==> src/rtl/text_writer.sv <==
// Character-stream text writer: turns a byte stream into video memory cell writes,
// handling CR/LF/BS/FF and clearing the fresh row (or whole screen) with blanks. Assumes COLS >= 2.
module text_writer #(
  parameter int COLS   = 80,
  parameter int ROWS   = 30,
  parameter int ATTR_W = 16
) (
  input  logic              clk,
  input  logic              reset,
  input  logic              in_valid,
  input  logic [7:0]        in_data,
  input  logic [ATTR_W-1:0] in_attr,
  output logic              in_ready,
  output logic              write,
  output logic [6:0]        xtextwrite,
  output logic [4:0]        ytextwrite,
  output logic [ATTR_W+7:0] value,
  output logic [6:0]        cursor_x,
  output logic [4:0]        cursor_y,
  output logic              busy
);

  typedef enum logic [1:0] {IDLE, CLRROW, CLRALL} state_t;

  localparam logic [6:0] LAST_COL = 7'(COLS - 1);
  localparam logic [4:0] LAST_ROW = 5'(ROWS - 1);

  state_t            state, state_n;
  logic [6:0]        cursor_x_n, sweep_x, sweep_x_n, xtextwrite_n;
  logic [4:0]        cursor_y_n, sweep_y, sweep_y_n, ytextwrite_n, row_inc;
  logic              sweep_last, sweep_last_n, write_n, accept;
  logic [ATTR_W-1:0] sweep_attr, sweep_attr_n;
  logic [ATTR_W+7:0] value_n, blank;

  assign in_ready = (state == IDLE) && !reset;
  assign busy     = !in_ready;
  assign accept   = in_valid && in_ready;
  assign row_inc  = (cursor_y == LAST_ROW) ? 5'd0 : cursor_y + 5'd1;
  assign blank    = {sweep_attr, 8'h20};

  always_ff @(posedge clk or posedge reset) begin
    if (reset) begin
      state      <= IDLE;
      cursor_x   <= '0;
      cursor_y   <= '0;
      sweep_x    <= '0;
      sweep_y    <= '0;
      sweep_last <= 1'b0;
      sweep_attr <= '0;
      write      <= 1'b0;
      xtextwrite <= '0;
      ytextwrite <= '0;
      value      <= '0;
    end else begin
      state      <= state_n;
      cursor_x   <= cursor_x_n;
      cursor_y   <= cursor_y_n;
      sweep_x    <= sweep_x_n;
      sweep_y    <= sweep_y_n;
      sweep_last <= sweep_last_n;
      sweep_attr <= sweep_attr_n;
      write      <= write_n;
      xtextwrite <= xtextwrite_n;
      ytextwrite <= ytextwrite_n;
      value      <= value_n;
    end
  end

  // sweep_last marks that the final blank has been issued; the state is held one
  // more cycle so in_ready stays low while that last write is visible.
  always_comb begin
    state_n      = state;
    cursor_x_n   = cursor_x;
    cursor_y_n   = cursor_y;
    sweep_x_n    = sweep_x;
    sweep_y_n    = sweep_y;
    sweep_last_n = sweep_last;
    sweep_attr_n = sweep_attr;
    write_n      = 1'b0;
    xtextwrite_n = xtextwrite;
    ytextwrite_n = ytextwrite;
    value_n      = value;
    case (state)
      IDLE: begin
        if (accept) begin
          if (in_data >= 8'h20) begin
            write_n      = 1'b1;
            xtextwrite_n = cursor_x;
            ytextwrite_n = cursor_y;
            value_n      = {in_attr, in_data};
            if (cursor_x == LAST_COL) begin
              cursor_x_n   = '0;
              cursor_y_n   = row_inc;
              sweep_x_n    = '0;
              sweep_last_n = 1'b0;
              sweep_attr_n = in_attr;
              state_n      = CLRROW;
            end else begin
              cursor_x_n = cursor_x + 7'd1;
            end
          end else begin
            case (in_data)
              8'h0A: begin
                // Column 0 of the new row is blanked right away so the sweep
                // takes exactly COLS cycles.
                cursor_x_n   = '0;
                cursor_y_n   = row_inc;
                write_n      = 1'b1;
                xtextwrite_n = '0;
                ytextwrite_n = row_inc;
                value_n      = {in_attr, 8'h20};
                sweep_x_n    = 7'd1;
                sweep_last_n = 1'b0;
                sweep_attr_n = in_attr;
                state_n      = CLRROW;
              end
              8'h0D: cursor_x_n = '0;
              8'h08: begin
                if (cursor_x != 7'd0) cursor_x_n = cursor_x - 7'd1;
              end
              8'h0C: begin
                cursor_x_n   = '0;
                cursor_y_n   = '0;
                write_n      = 1'b1;
                xtextwrite_n = '0;
                ytextwrite_n = '0;
                value_n      = {in_attr, 8'h20};
                sweep_x_n    = 7'd1;
                sweep_y_n    = '0;
                sweep_last_n = 1'b0;
                sweep_attr_n = in_attr;
                state_n      = CLRALL;
              end
              default: ;
            endcase
          end
        end
      end
      CLRROW: begin
        if (sweep_last) begin
          state_n = IDLE;
        end else begin
          write_n      = 1'b1;
          xtextwrite_n = sweep_x;
          ytextwrite_n = cursor_y;
          value_n      = blank;
          if (sweep_x == LAST_COL) sweep_last_n = 1'b1;
          else sweep_x_n = sweep_x + 7'd1;
        end
      end
      CLRALL: begin
        if (sweep_last) begin
          state_n = IDLE;
        end else begin
          write_n      = 1'b1;
          xtextwrite_n = sweep_x;
          ytextwrite_n = sweep_y;
          value_n      = blank;
          if (sweep_x == LAST_COL) begin
            sweep_x_n = '0;
            if (sweep_y == LAST_ROW) sweep_last_n = 1'b1;
            else sweep_y_n = sweep_y + 5'd1;
          end else begin
            sweep_x_n = sweep_x + 7'd1;
          end
        end
      end
      default: state_n = IDLE;
    endcase
  end

endmodule

==> config.mk <==
export PLATFORM = asap7
export DESIGN_NAME = text_writer
export DESIGN_NICKNAME = d
export VERILOG_FILES = /design/src/rtl/text_writer.sv
export SDC_FILE = /design/constraint.sdc
export NUM_CORES = 1
export LEC_CHECK = 0
export BUFFER_PORTS_ARGS = -buffer_cell BUFx4_ASAP7_75t_R
export CAP_MARGIN = 20
export CORE_ASPECT_RATIO = 1.25
export CORE_UTILIZATION = 35
export CORNER = BC
export DETAILED_ROUTE_END_ITERATION = 8
export PLACE_DENSITY = 0.53
export SKIP_LAST_GASP = 1
export SLEW_MARGIN = 0
export SYNTH_ARGS = -nofsm -noshare
export SYNTH_HDL_FRONTEND = slang
export SYNTH_SLANG_ARGS = --single-unit
==> constraint.sdc <==
# times in ps, capacitances in fF
create_clock -name clk -period 440 [get_ports clk]
set_clock_uncertainty 20 [all_clocks]
set_input_delay 44 -clock clk [delete_from_list [all_inputs] [get_ports clk]]
set_output_delay 44 -clock clk [all_outputs]
set_load 1 [all_outputs]
==> impl_results.md, run 1 <==
* Status: completed
* DRT Pass-1 Iters at 4
* Worst-Skew Late Latency at between 40 and 50 ps
* Final setup fails at 0
* Period utilisation layout at between 70% and 80%
* Largest net degree at the start of global routing at 44
* Wirelength per Cell at around 2.1 um
* Synthesized area at 70.5 sq um
* Vias in the first global route at around 5k
* DR iter-0 viols at about 140
* Minimum hold slack at 2.81 ps
* Post-synth ARST share at 100%
* Core area at between 150 and 200 sq um
* Post-DR vias/cell at approximately 7
* GPL Wtd Cong at 0.554
* Die W at ~15 um
* Initial Util at a little over a third
* Final nets at 684
* Crit-path max FO at 37
* # diodes at 0
* RSZ-0062 raised after global routing: false
* Share of layout cells above drive strength 1 at 32.5%
* Sink Count at 80
* DRC errors left at 0
* Max-cap violations at 0
* Die area at roughly 260 sq um
* Reg-to-reg setup timing slack at ~110 ps
* R2r startpoint: state[0]$_DFFE_PP0P_
* Leak at 53.6 nW
* Final worst setup slack at ~110 ps
* CTS resizes at 0
* End point of the critical path: ytextwrite[4]$_DFFE_PP0P_
* Yosys top cell area share at 43.0%
* Tmin final at around 330 ps
* Launch point of the worst path: state[0]$_DFFE_PP0P_
* IO Port Bufs at between 70 and 80
* Final ANT Viol Nets at 0
* Critical Path End Type: flip-flop
* # rows at 58
* Cell variety after synth at 39
* Most common library cell in the layout ignoring fill and taps: BUFx4
* Clock transition at path regs at approximately 19 ps
* Slew HR at between 60% and 70%
* CP Class: reg -> reg
* Pwr Total at about 0.43 mW
* Most frequent cells in the layout: BUFx4, DFFASRHQNx1, TIEHIx1, INVx1, NAND2x1
* Worst reg2reg path depth at 7
* Hold path depth at 3
* Ys Warns at 1
* Dominant cell type by area after synthesis: DFFASRHQNx1
* Detailed Place HPWL at 1180 um
* Area Growth Syn to Fin at 21.6%
* Hold WC Path Type: in -> reg
* Worst vdd ir at approximately 0.0015 V
* Sequential share of the synthesized area at between 40% and 50%
* Fmax at a little over 3000 MHz
* # fillers at 1038
* Gr ovfl total at 0
* H-tree depth at 3
* CTS tree: done
* Gr usage total at a little under 8%
* Fin util at roughly 43%
* Max-slew violation count at 0
* Power density cells at 5070 mW/mm^2
* First-pass GRT wire length at between 2000 and 3000 um
* DR vias at 5294
* Post-Route WL at roughly 1700 um
* Seq cells post-synth at 80
* RR Endpoint: ytextwrite[4]$_DFFE_PP0P_
* Synthesized instance count at 505
* Synth Flop Type: DFFASRHQNx1
* Mapped Avg Cell Area at around 0.14 sq um
* Worst-margin pin slew at 124 ps
* CTS root buf: BUFx4
* Final setup TNS at 0 ps
* Worst Path Arrival at 342 ps
* Clock Tree Buf Depth at 2
* Hold Fails Final Rpt at 0
* Ports at a little under 80
* Setup WS pre-CTS at 118 ps
* Die Span Y at 17.9 um
* CP Data Required Time at approximately 450 ps
* CTS Buf Count at 9
* Startpoint Class: flip-flop
* Synth area leaders: DFFASRHQNx1, NAND2x1, OA21x2, AO21x1, INVx1
## cell families after synthesis
kind of cell | synth area share [%]
xor gates and xnor gates | 2.05
DFF | 43.0
other | 0.0621
AOI/OAI and AO/OA | 28.1
and+or+nand+nor | 17.7
buffers and inverters | 8.98
## per-layer routing
layer / GRT usage (%) / vias up / routed length, um
M7: 0 / - / 0
M2: 18.2 / 3016 / 654
M6: 0 / 0 / 0
M1: - / 1977 / -
M4: 1.88 / 51 / 113
M3: 16.4 / 250 / 846
M5: 2.22 / 0 / 45
## area by class of cell
class / count / area, sq um / area share [%]
tie: 80 / 3.50 / 4.08
clock buffer: 13 / 1.68 / 1.96
timing repair buffer: 98 / 9.46 / 11.0
sequential: 80 / 30.3 / 35.4
multi-input combinational: 313 / 33.8 / 39.4
inverter: 75 / 3.34 / 3.90
clock inverter: 3 / 0.262 / 0.306
tap: 116 / 3.38 / 3.95
## how the worst min path moves through the flow
stage,from,endpoint,slack (ps)
after floorplan,ytextwrite[3]$_DFFE_PP0P_,ytextwrite[3]$_DFFE_PP0P_,17
after global placement,ytextwrite[3]$_DFFE_PP0P_,ytextwrite[3]$_DFFE_PP0P_,19
after detailed placement,ytextwrite[3]$_DFFE_PP0P_,ytextwrite[3]$_DFFE_PP0P_,19
after CTS,in_data[7],value[7]$_DFFE_PP0P_,1
after global routing,in_attr[15],sweep_attr[15]$_DFFE_PP0P_,1
final,reset,state[1]$_DFFE_PP0P_,3
## synth_stat cells, types with 6 or more instances
cell and number:
AND2x2 10, AND4x1 7, OA211x2 27, OAI21x1 17
AOI21x1 8, AO21x1 46, AOI22x1 7, AO221x1 8
BUFx2 24, OAI22x1 6, OR4x1 14, NAND2x1 51
INVx1 74, AND3x1 7, OR3x1 20, XNOR2x2 6
BUFx3 8, DFFASRHQNx1 80, OA21x2 40
## registers in the layout, summed over array words and instances, names as in the netlist
signal      flops
write           1
cursor_x        7
sweep_x         7
state           2
xtextwrite      7
sweep_y         5
sweep_last      1
sweep_attr     16
ytextwrite      5
cursor_y        5
value          24
## timing repair
action / in CTS / in global routing
setup buffers: 0 / 0
hold endpoints to repair: 16 / 0
hold buffers: 16 / 0
## through the flow
step	area [sq um]	cells
6_report	85.7	778
5_1_grt	85.7	778
4_1_cts	85.7	778
3_5_place_dp	82.6	746
3_3_place_gp	82.6	746
2_1_floorplan	73.9	584
## worst max-delay path, cell delays in order (launching register included)
cell,delay (ps)
DFFASRHQNx1,77
XOR2x2,41
NAND2x1,11
AO32x1,20
BUFx3,43
INVx4,38
OA211x2,45
AOI22x1,11
## where the power goes
part / internal, mW / total (mW) / switching, mW
Clock: 0.0990 / 0.200 / 0.101
Sequential: 0.199 / 0.199 / 0
Combinational: 0.0135 / 0.0357 / 0.0222
No activity file was read; power rests on OpenSTA's default activity.
==> run 2, diff against run 1 <==
ABC_AREA = 1   (was unset)
PLACE_DENSITY = 0.55   (was 0.53)
clock period = 279 ps   (was 440 ps; I/O delays follow)
==> impl_results.md, run 2 <==
* M2 wire length at around 640 um
* Vias in the first global route at ~5.4k
* Clock Tree Buf Depth at 2
* First-pass GRT wire length at approximately 2600 um
* Die Span Y at 18.5 um
* Initial Util at 35.7%
* Reg with most FFs: value
* Share of layout cells above drive strength 1 at between 20% and 30%
* Synth Flop Type: DFFASRHQNx1
* Hold Fails Final Rpt at 2
* Mapped Avg Cell Area at about 0.13 sq um
* Worst vdd ir at 0.00933 V
* Die area at between 200 and 300 sq um
* Hold WC Path Type: in -> async
* CTS root buf: BUFx4
* Post-DR vias/cell at approximately 6
* Final nets at between 800 and 900
* Gr usage total at a little over 7%
* CP max-delay cell: DFFASRHQNx1
* Post-Route WL at approximately 1600 um
* Crit-path max FO at 32
* DRC errors left at 0
* CP Data Required Time at ~300 ps
* Worst Path Arrival at around 280 ps
* Wire length on M3 at approximately 830 um
* Sequential share of power at 28.5%
* Sw frac at 45.0%
* Top Registers: value (24), sweep_attr (16)
* H-tree depth at 3
* Cell Chain, Critical Path: NOR2x1, NAND3x1, OAI21x1, NAND2x1, NOR2x1, BUFx6f, NOR2x1, AO21x1, BUFx2
* Status: finished with violations
* Area Growth Syn to Fin at 27.4%
* # fillers at approximately 1.1k
* Ports at 78
* Die W at 15.2 um
* R2r startpoint: cursor_x[1]$_DFFE_PP0P_
* Number of cells on the critical path at 9
* Period utilisation layout at 95.5%
* Top Layer Used: M5
* Worst-margin pin slew at roughly 120 ps
* Launch point of the worst path: cursor_x[1]$_DFFE_PP0P_
* CTS tree: done
* Yosys top cell area share at between 30% and 40%
* Worst reg2reg path depth at 9
* CP peak stage delay at between 50 and 60 ps
* Synthesized area at ~76 sq um
* P_int at roughly 1.5 mW
* Ys Warns at 1
* Synthesized instance count at 571
* Post-synth ARST share at 100%
* Sequential share of the synthesized area at between 30% and 40%
* DRT Pass-1 Iters at 3
* Seq cells post-synth at 80
* Synth area leaders: DFFASRHQNx1, OAI21x1, NAND2x1, NOR2x1, AO21x1
* Max-slew violation count at 0
* Switch Pwr at 1.20 mW
* Top cells by count, synth: NAND2x1, INVx1, DFFASRHQNx1
* Delay-heaviest family, CP: simple AND/OR/NAND/NOR gates
* Area of the multi-input gates at 39.8 sq um
* Worst-Skew Late Latency at 49 ps
* Slew HR at roughly 64%
* Most used cell, CP: NOR2x1
* Detailed Place HPWL at between 1000 and 1500 um
* Pwr Total at about 2.7 mW
* Largest net degree at the start of global routing at 81
* Clock transition at path regs at 20 ps
* Fin util at a little under half
* Wirelength per Cell at approximately 1.7 um
* Critical Path End Type: flip-flop
* Gr ovfl total at 0
* Count leader, synth: NAND2x1
* Reg-to-reg setup timing slack at 13 ps
* CP Class: reg -> reg
* # diodes at 0
* Clk pwr share at 11.1%
* CTS Buf Count at 9
* Cell variety after synth at 30
* Dominant cell type by area after synthesis: DFFASRHQNx1
* Core area at ~210 sq um
* Failing checks: hold timing
* CP bufs+invs at 2
* Max reg flops at 24
* DR iter-0 viols at 103
* Max-cap violations at 0
* Fmax at 3750 MHz
* Sink Count at 80
* IO Port Bufs at between 70 and 80
* RSZ-0062 raised after global routing: false
* Final ANT Viol Nets at 0
* Startpoint Class: flip-flop
* Minimum hold slack at -1.28 ps
* Final setup TNS at 0 ps
* # rows at 60
* Register Area at 30.3 sq um
* Most frequent cells in the layout: NAND2x1, BUFx4, INVx1, DFFASRHQNx1, TIEHIx1
* Most common library cell in the layout ignoring fill and taps: NAND2x1
* Comb power frac at 60.5%
* Leak at around 48 nW
* Final setup fails at 0
* Tmin final at ~270 ps
* Power density cells at around 28000 mW/mm^2
* GPL Wtd Cong at between 0.5 and 0.6
* DR vias at between 5k and 6k
* Routed length on M4 at between 80 and 90 um
## run 2: kinds of logic (layout without fill, tap and decap cells)
kind of cell           Yosys count  after routing  share of synthesized area [%]
other                            1             80                         0.0577
flip-flops                      80             80                           40.0
XOR/XNOR                        15             15                           3.17
AO/OA/AOI/OAI                  163            163                           23.6
AND/OR/NAND/NOR                204            204                           25.8
buffers and inverters          108            256                           7.44
## run 2: path summary, 6_finish.rpt
path	to
worst max-delay path	sweep_attr[3]$_DFFE_PP0P_
worst min-delay path	sweep_x[4]$_DFFE_PP0P_
worst max register to register	sweep_attr[3]$_DFFE_PP0P_
worst min register to register	value[17]$_DFFE_PP0P_
max in group asynchronous	cursor_x[0]$_DFFE_PP0P_
min in group clk	sweep_attr[6]$_DFFE_PP0P_
## run 2: layer usage
metal | up-vias | GRT usage [%]
M7 | - | 0
M6 | 0 | 0
M5 | 0 | 2.19
M4 | 49 | 1.89
M3 | 177 | 15.1
M2 | 2982 | 15.5
M1 | 2172 | -
## run 2: tightest hold or removal path, delay by kind of cell
kind / cells / cell delay, ps
buffers and inverters: 4 / 67
## run 2: repair_timing
item,in CTS,in global routing
resized for setup,0,0
setup endpoints to repair,0,6
endpoints found under the hold margin,73,7
setup buffers,0,2
hold buffers,54,7
## run 2: layout make-up
class	instances	area share, %
multi-input cells	382	41.2
flip-flops and latches	80	31.4
repair buffers	154	14.4
inverters	86	3.98
well taps	120	3.62
tie cells	80	3.62
clock buffers	11	1.37
clock inverters	5	0.468
## run 2: power by group through the flow
stage / combinational [mW] / sequential (mW) / clock, mW
2_1_floorplan: 1.25 / 0.756 / 0
3_3_place_gp: 1.56 / 0.776 / 0
3_5_place_dp: 1.58 / 0.778 / 0
4_1_cts: 1.61 / 0.766 / 0.303
5_1_grt: 1.70 / 0.769 / 0.316
6_report: 1.61 / 0.760 / 0.296
## run 2: metrics by stage
stage | instance area [sq um] | std cells | setup slack, ps
3_3_place_gp | 90.3 | 839 | 16.6
6_report | 96.7 | 918 | 12.5
5_1_grt | 96.7 | 918 | 0.324
2_1_floorplan | 79.3 | 650 | 41.1
4_1_cts | 96.0 | 909 | 10.4
3_5_place_dp | 90.3 | 839 | 14.7
==> run 3, diff against run 2 <==
SETUP_SLACK_MARGIN = 20.0   (was unset)
==> impl_results.md, run 3 (same netlist as run 2, synthesis figures left out) <==
* GPL Wtd Cong at between 0.5 and 0.6
* Max-cap violations at 0
* Cell Chain, Critical Path: INVx2, NAND3x1, OAI21x1, NAND2x1, NOR2x1, BUFx6f, NOR2x1, AO21x1
* Clock Tree Buf Depth at 2
* Leak at 49.4 nW
* DRT Pass-1 Iters at 3
* Final ANT Viol Nets at 0
* # rows at 60
* Vias in the first global route at about 5.4k
* Post-Route WL at roughly 1600 um
* Hold Fails Final Rpt at 0
* CTS root buf: BUFx4
* First-pass GRT wire length at 2610 um
* Gr usage total at around 7.2%
* Crit-path max FO at 32
* CP peak stage delay at between 60 and 70 ps
* Routed length on M4 at 93 um
* Area of the multi-input gates at between 30 and 40 sq um
* Max reg flops at 24
* Worst reg2reg path depth at 8
* Area Growth Syn to Fin at 28.5%
* Power density cells at approximately 28000 mW/mm^2
* Post-DR vias/cell at roughly 6
* Tmin final at between 200 and 250 ps
* Critical Path End Type: flip-flop
* Clock transition at path regs at 20 ps
* DR vias at ~5.4k
* DR iter-0 viols at slightly below 90
* RSZ-0062 raised after global routing: false
* Period utilisation layout at approximately 90%
* CTS tree: done
* Most common library cell in the layout ignoring fill and taps: NAND2x1
* CP bufs+invs at 2
* CP Class: reg -> reg
* Worst vdd ir at 0.00915 V
* Detailed Place HPWL at 1190 um
* CP Data Required Time at 295 ps
* CP max-delay cell: DFFASRHQNx1
* Gr ovfl total at 0
* Most frequent cells in the layout: NAND2x1, BUFx4, INVx1, DFFASRHQNx1, TIEHIx1
* Ports at 78
* Initial Util at a little over a third
* Reg with most FFs: value
* Number of cells on the critical path at 8
* Final nets at just over 800
* Die W at roughly 15 um
* IO Port Bufs at 77
* Share of layout cells above drive strength 1 at between 20% and 30%
* # fillers at about 1.1k
* Wire length on M3 at 829 um
* Worst Path Arrival at ~270 ps
* Register Area at about 30 sq um
* Max-slew violation count at 0
* Wirelength per Cell at 1.75 um
* M2 wire length at around 640 um
* Slew HR at approximately 65%
* Status: completed
* # diodes at 0
* Startpoint Class: flip-flop
* Fmax at 4010 MHz
* Core area at 213 sq um
* Fin util at between 40% and 50%
* DRC errors left at 0
* Most used cell, CP: NOR2x1
* H-tree depth at 3
* Sink Count at 80
* CTS Buf Count at 9
* Top Registers: value (24), sweep_attr (16)
* Final setup TNS at 0 ps
* Hold WC Path Type: in -> async
* Worst-Skew Late Latency at a little under 50 ps
* Die Span Y at ~18 um
* Worst-margin pin slew at 113 ps
* Final setup fails at 0
* Delay-heaviest family, CP: simple AND/OR/NAND/NOR gates
* Die area at between 200 and 300 sq um
* Largest net degree at the start of global routing at 81
-- run 3: cell types whose count changed in the layout (fill, tap and decap cells not counted), sizes merged --
cell	before	now
BUF	165	170
-- run 3: cell type report --
| class | count | area share, % |
|---|---|---|
| clock inverters | 5 | 0.464 |
| multi-input cells | 382 | 41.0 |
| clock buffers | 11 | 1.36 |
| repair buffers | 159 | 14.9 |
| tie cells | 80 | 3.59 |
| flip-flops and latches | 80 | 31.1 |
| well taps | 120 | 3.59 |
| inverters | 86 | 3.95 |
-- run 3: power by group --
part	switching, mW	total, mW	leakage [nW]	internal, mW
clock network	0.167	0.296	1.41	0.130
registers	0.111	0.754	8.95	0.643
logic	0.929	1.63	39.1	0.703
total	1.21	2.68	49.4	1.48
-- run 3: worst paths after layout --
kind,from,to,slack (ps)
hold reg to reg,value[17]$_DFFE_PP0P_,value[17]$_DFFE_PP0P_,30
setup / recovery,cursor_x[2]$_DFFE_PP0P_,sweep_attr[7]$_DFFE_PP0P_,30
hold / removal,reset,sweep_x[4]$_DFFE_PP0P_,1
max in group asynchronous,reset,value[22]$_DFFE_PP0P_,202
min in group clk,in_attr[6],sweep_attr[6]$_DFFE_PP0P_,2
setup reg to reg,cursor_x[2]$_DFFE_PP0P_,sweep_attr[7]$_DFFE_PP0P_,30
-- run 3: routing by layer --
metal	share of wire (%)	global-route usage, %	up-vias
M1	-	-	2182
M7	0	0	-
M5	3.3	2.26	0
M3	51	15.2	183
M4	5.8	1.86	49
M2	39	15.6	3010
M6	0	0	0
-- run 3: worst reg2reg max path: stages, from the launching register on --
cell	delay, ps
DFFASRHQNx1	61
INVx2	21
NAND3x1	27
OAI21x1	22
NAND2x1	15
NOR2x1	12
BUFx6f	25
NOR2x1	19
AO21x1	13
-- run 3: through the flow --
step                      worst slack, ps  total power [mW]  instances  cell area (sq um)  hold WS, ps
after floorplan                      41.1              2.01        650               79.3         10.8
after global placement               16.6              2.34        839               90.3         29.3
after detailed placement             14.7              2.35        839               90.3         29.4
after CTS                            20.4              2.68        913               96.5       0.0802
after global routing                 20.6              2.80        923               97.5        0.105
final                                29.7              2.68        923               97.5         1.20
-- run 3: timing repair --
action | 4_1_cts | 5_1_grt
hold buffers | 54 | 7
endpoints found under the hold margin | 73 | 7
resized for setup | 0 | 6
endpoints found under the setup margin | 29 | 56
setup buffers | 4 | 3
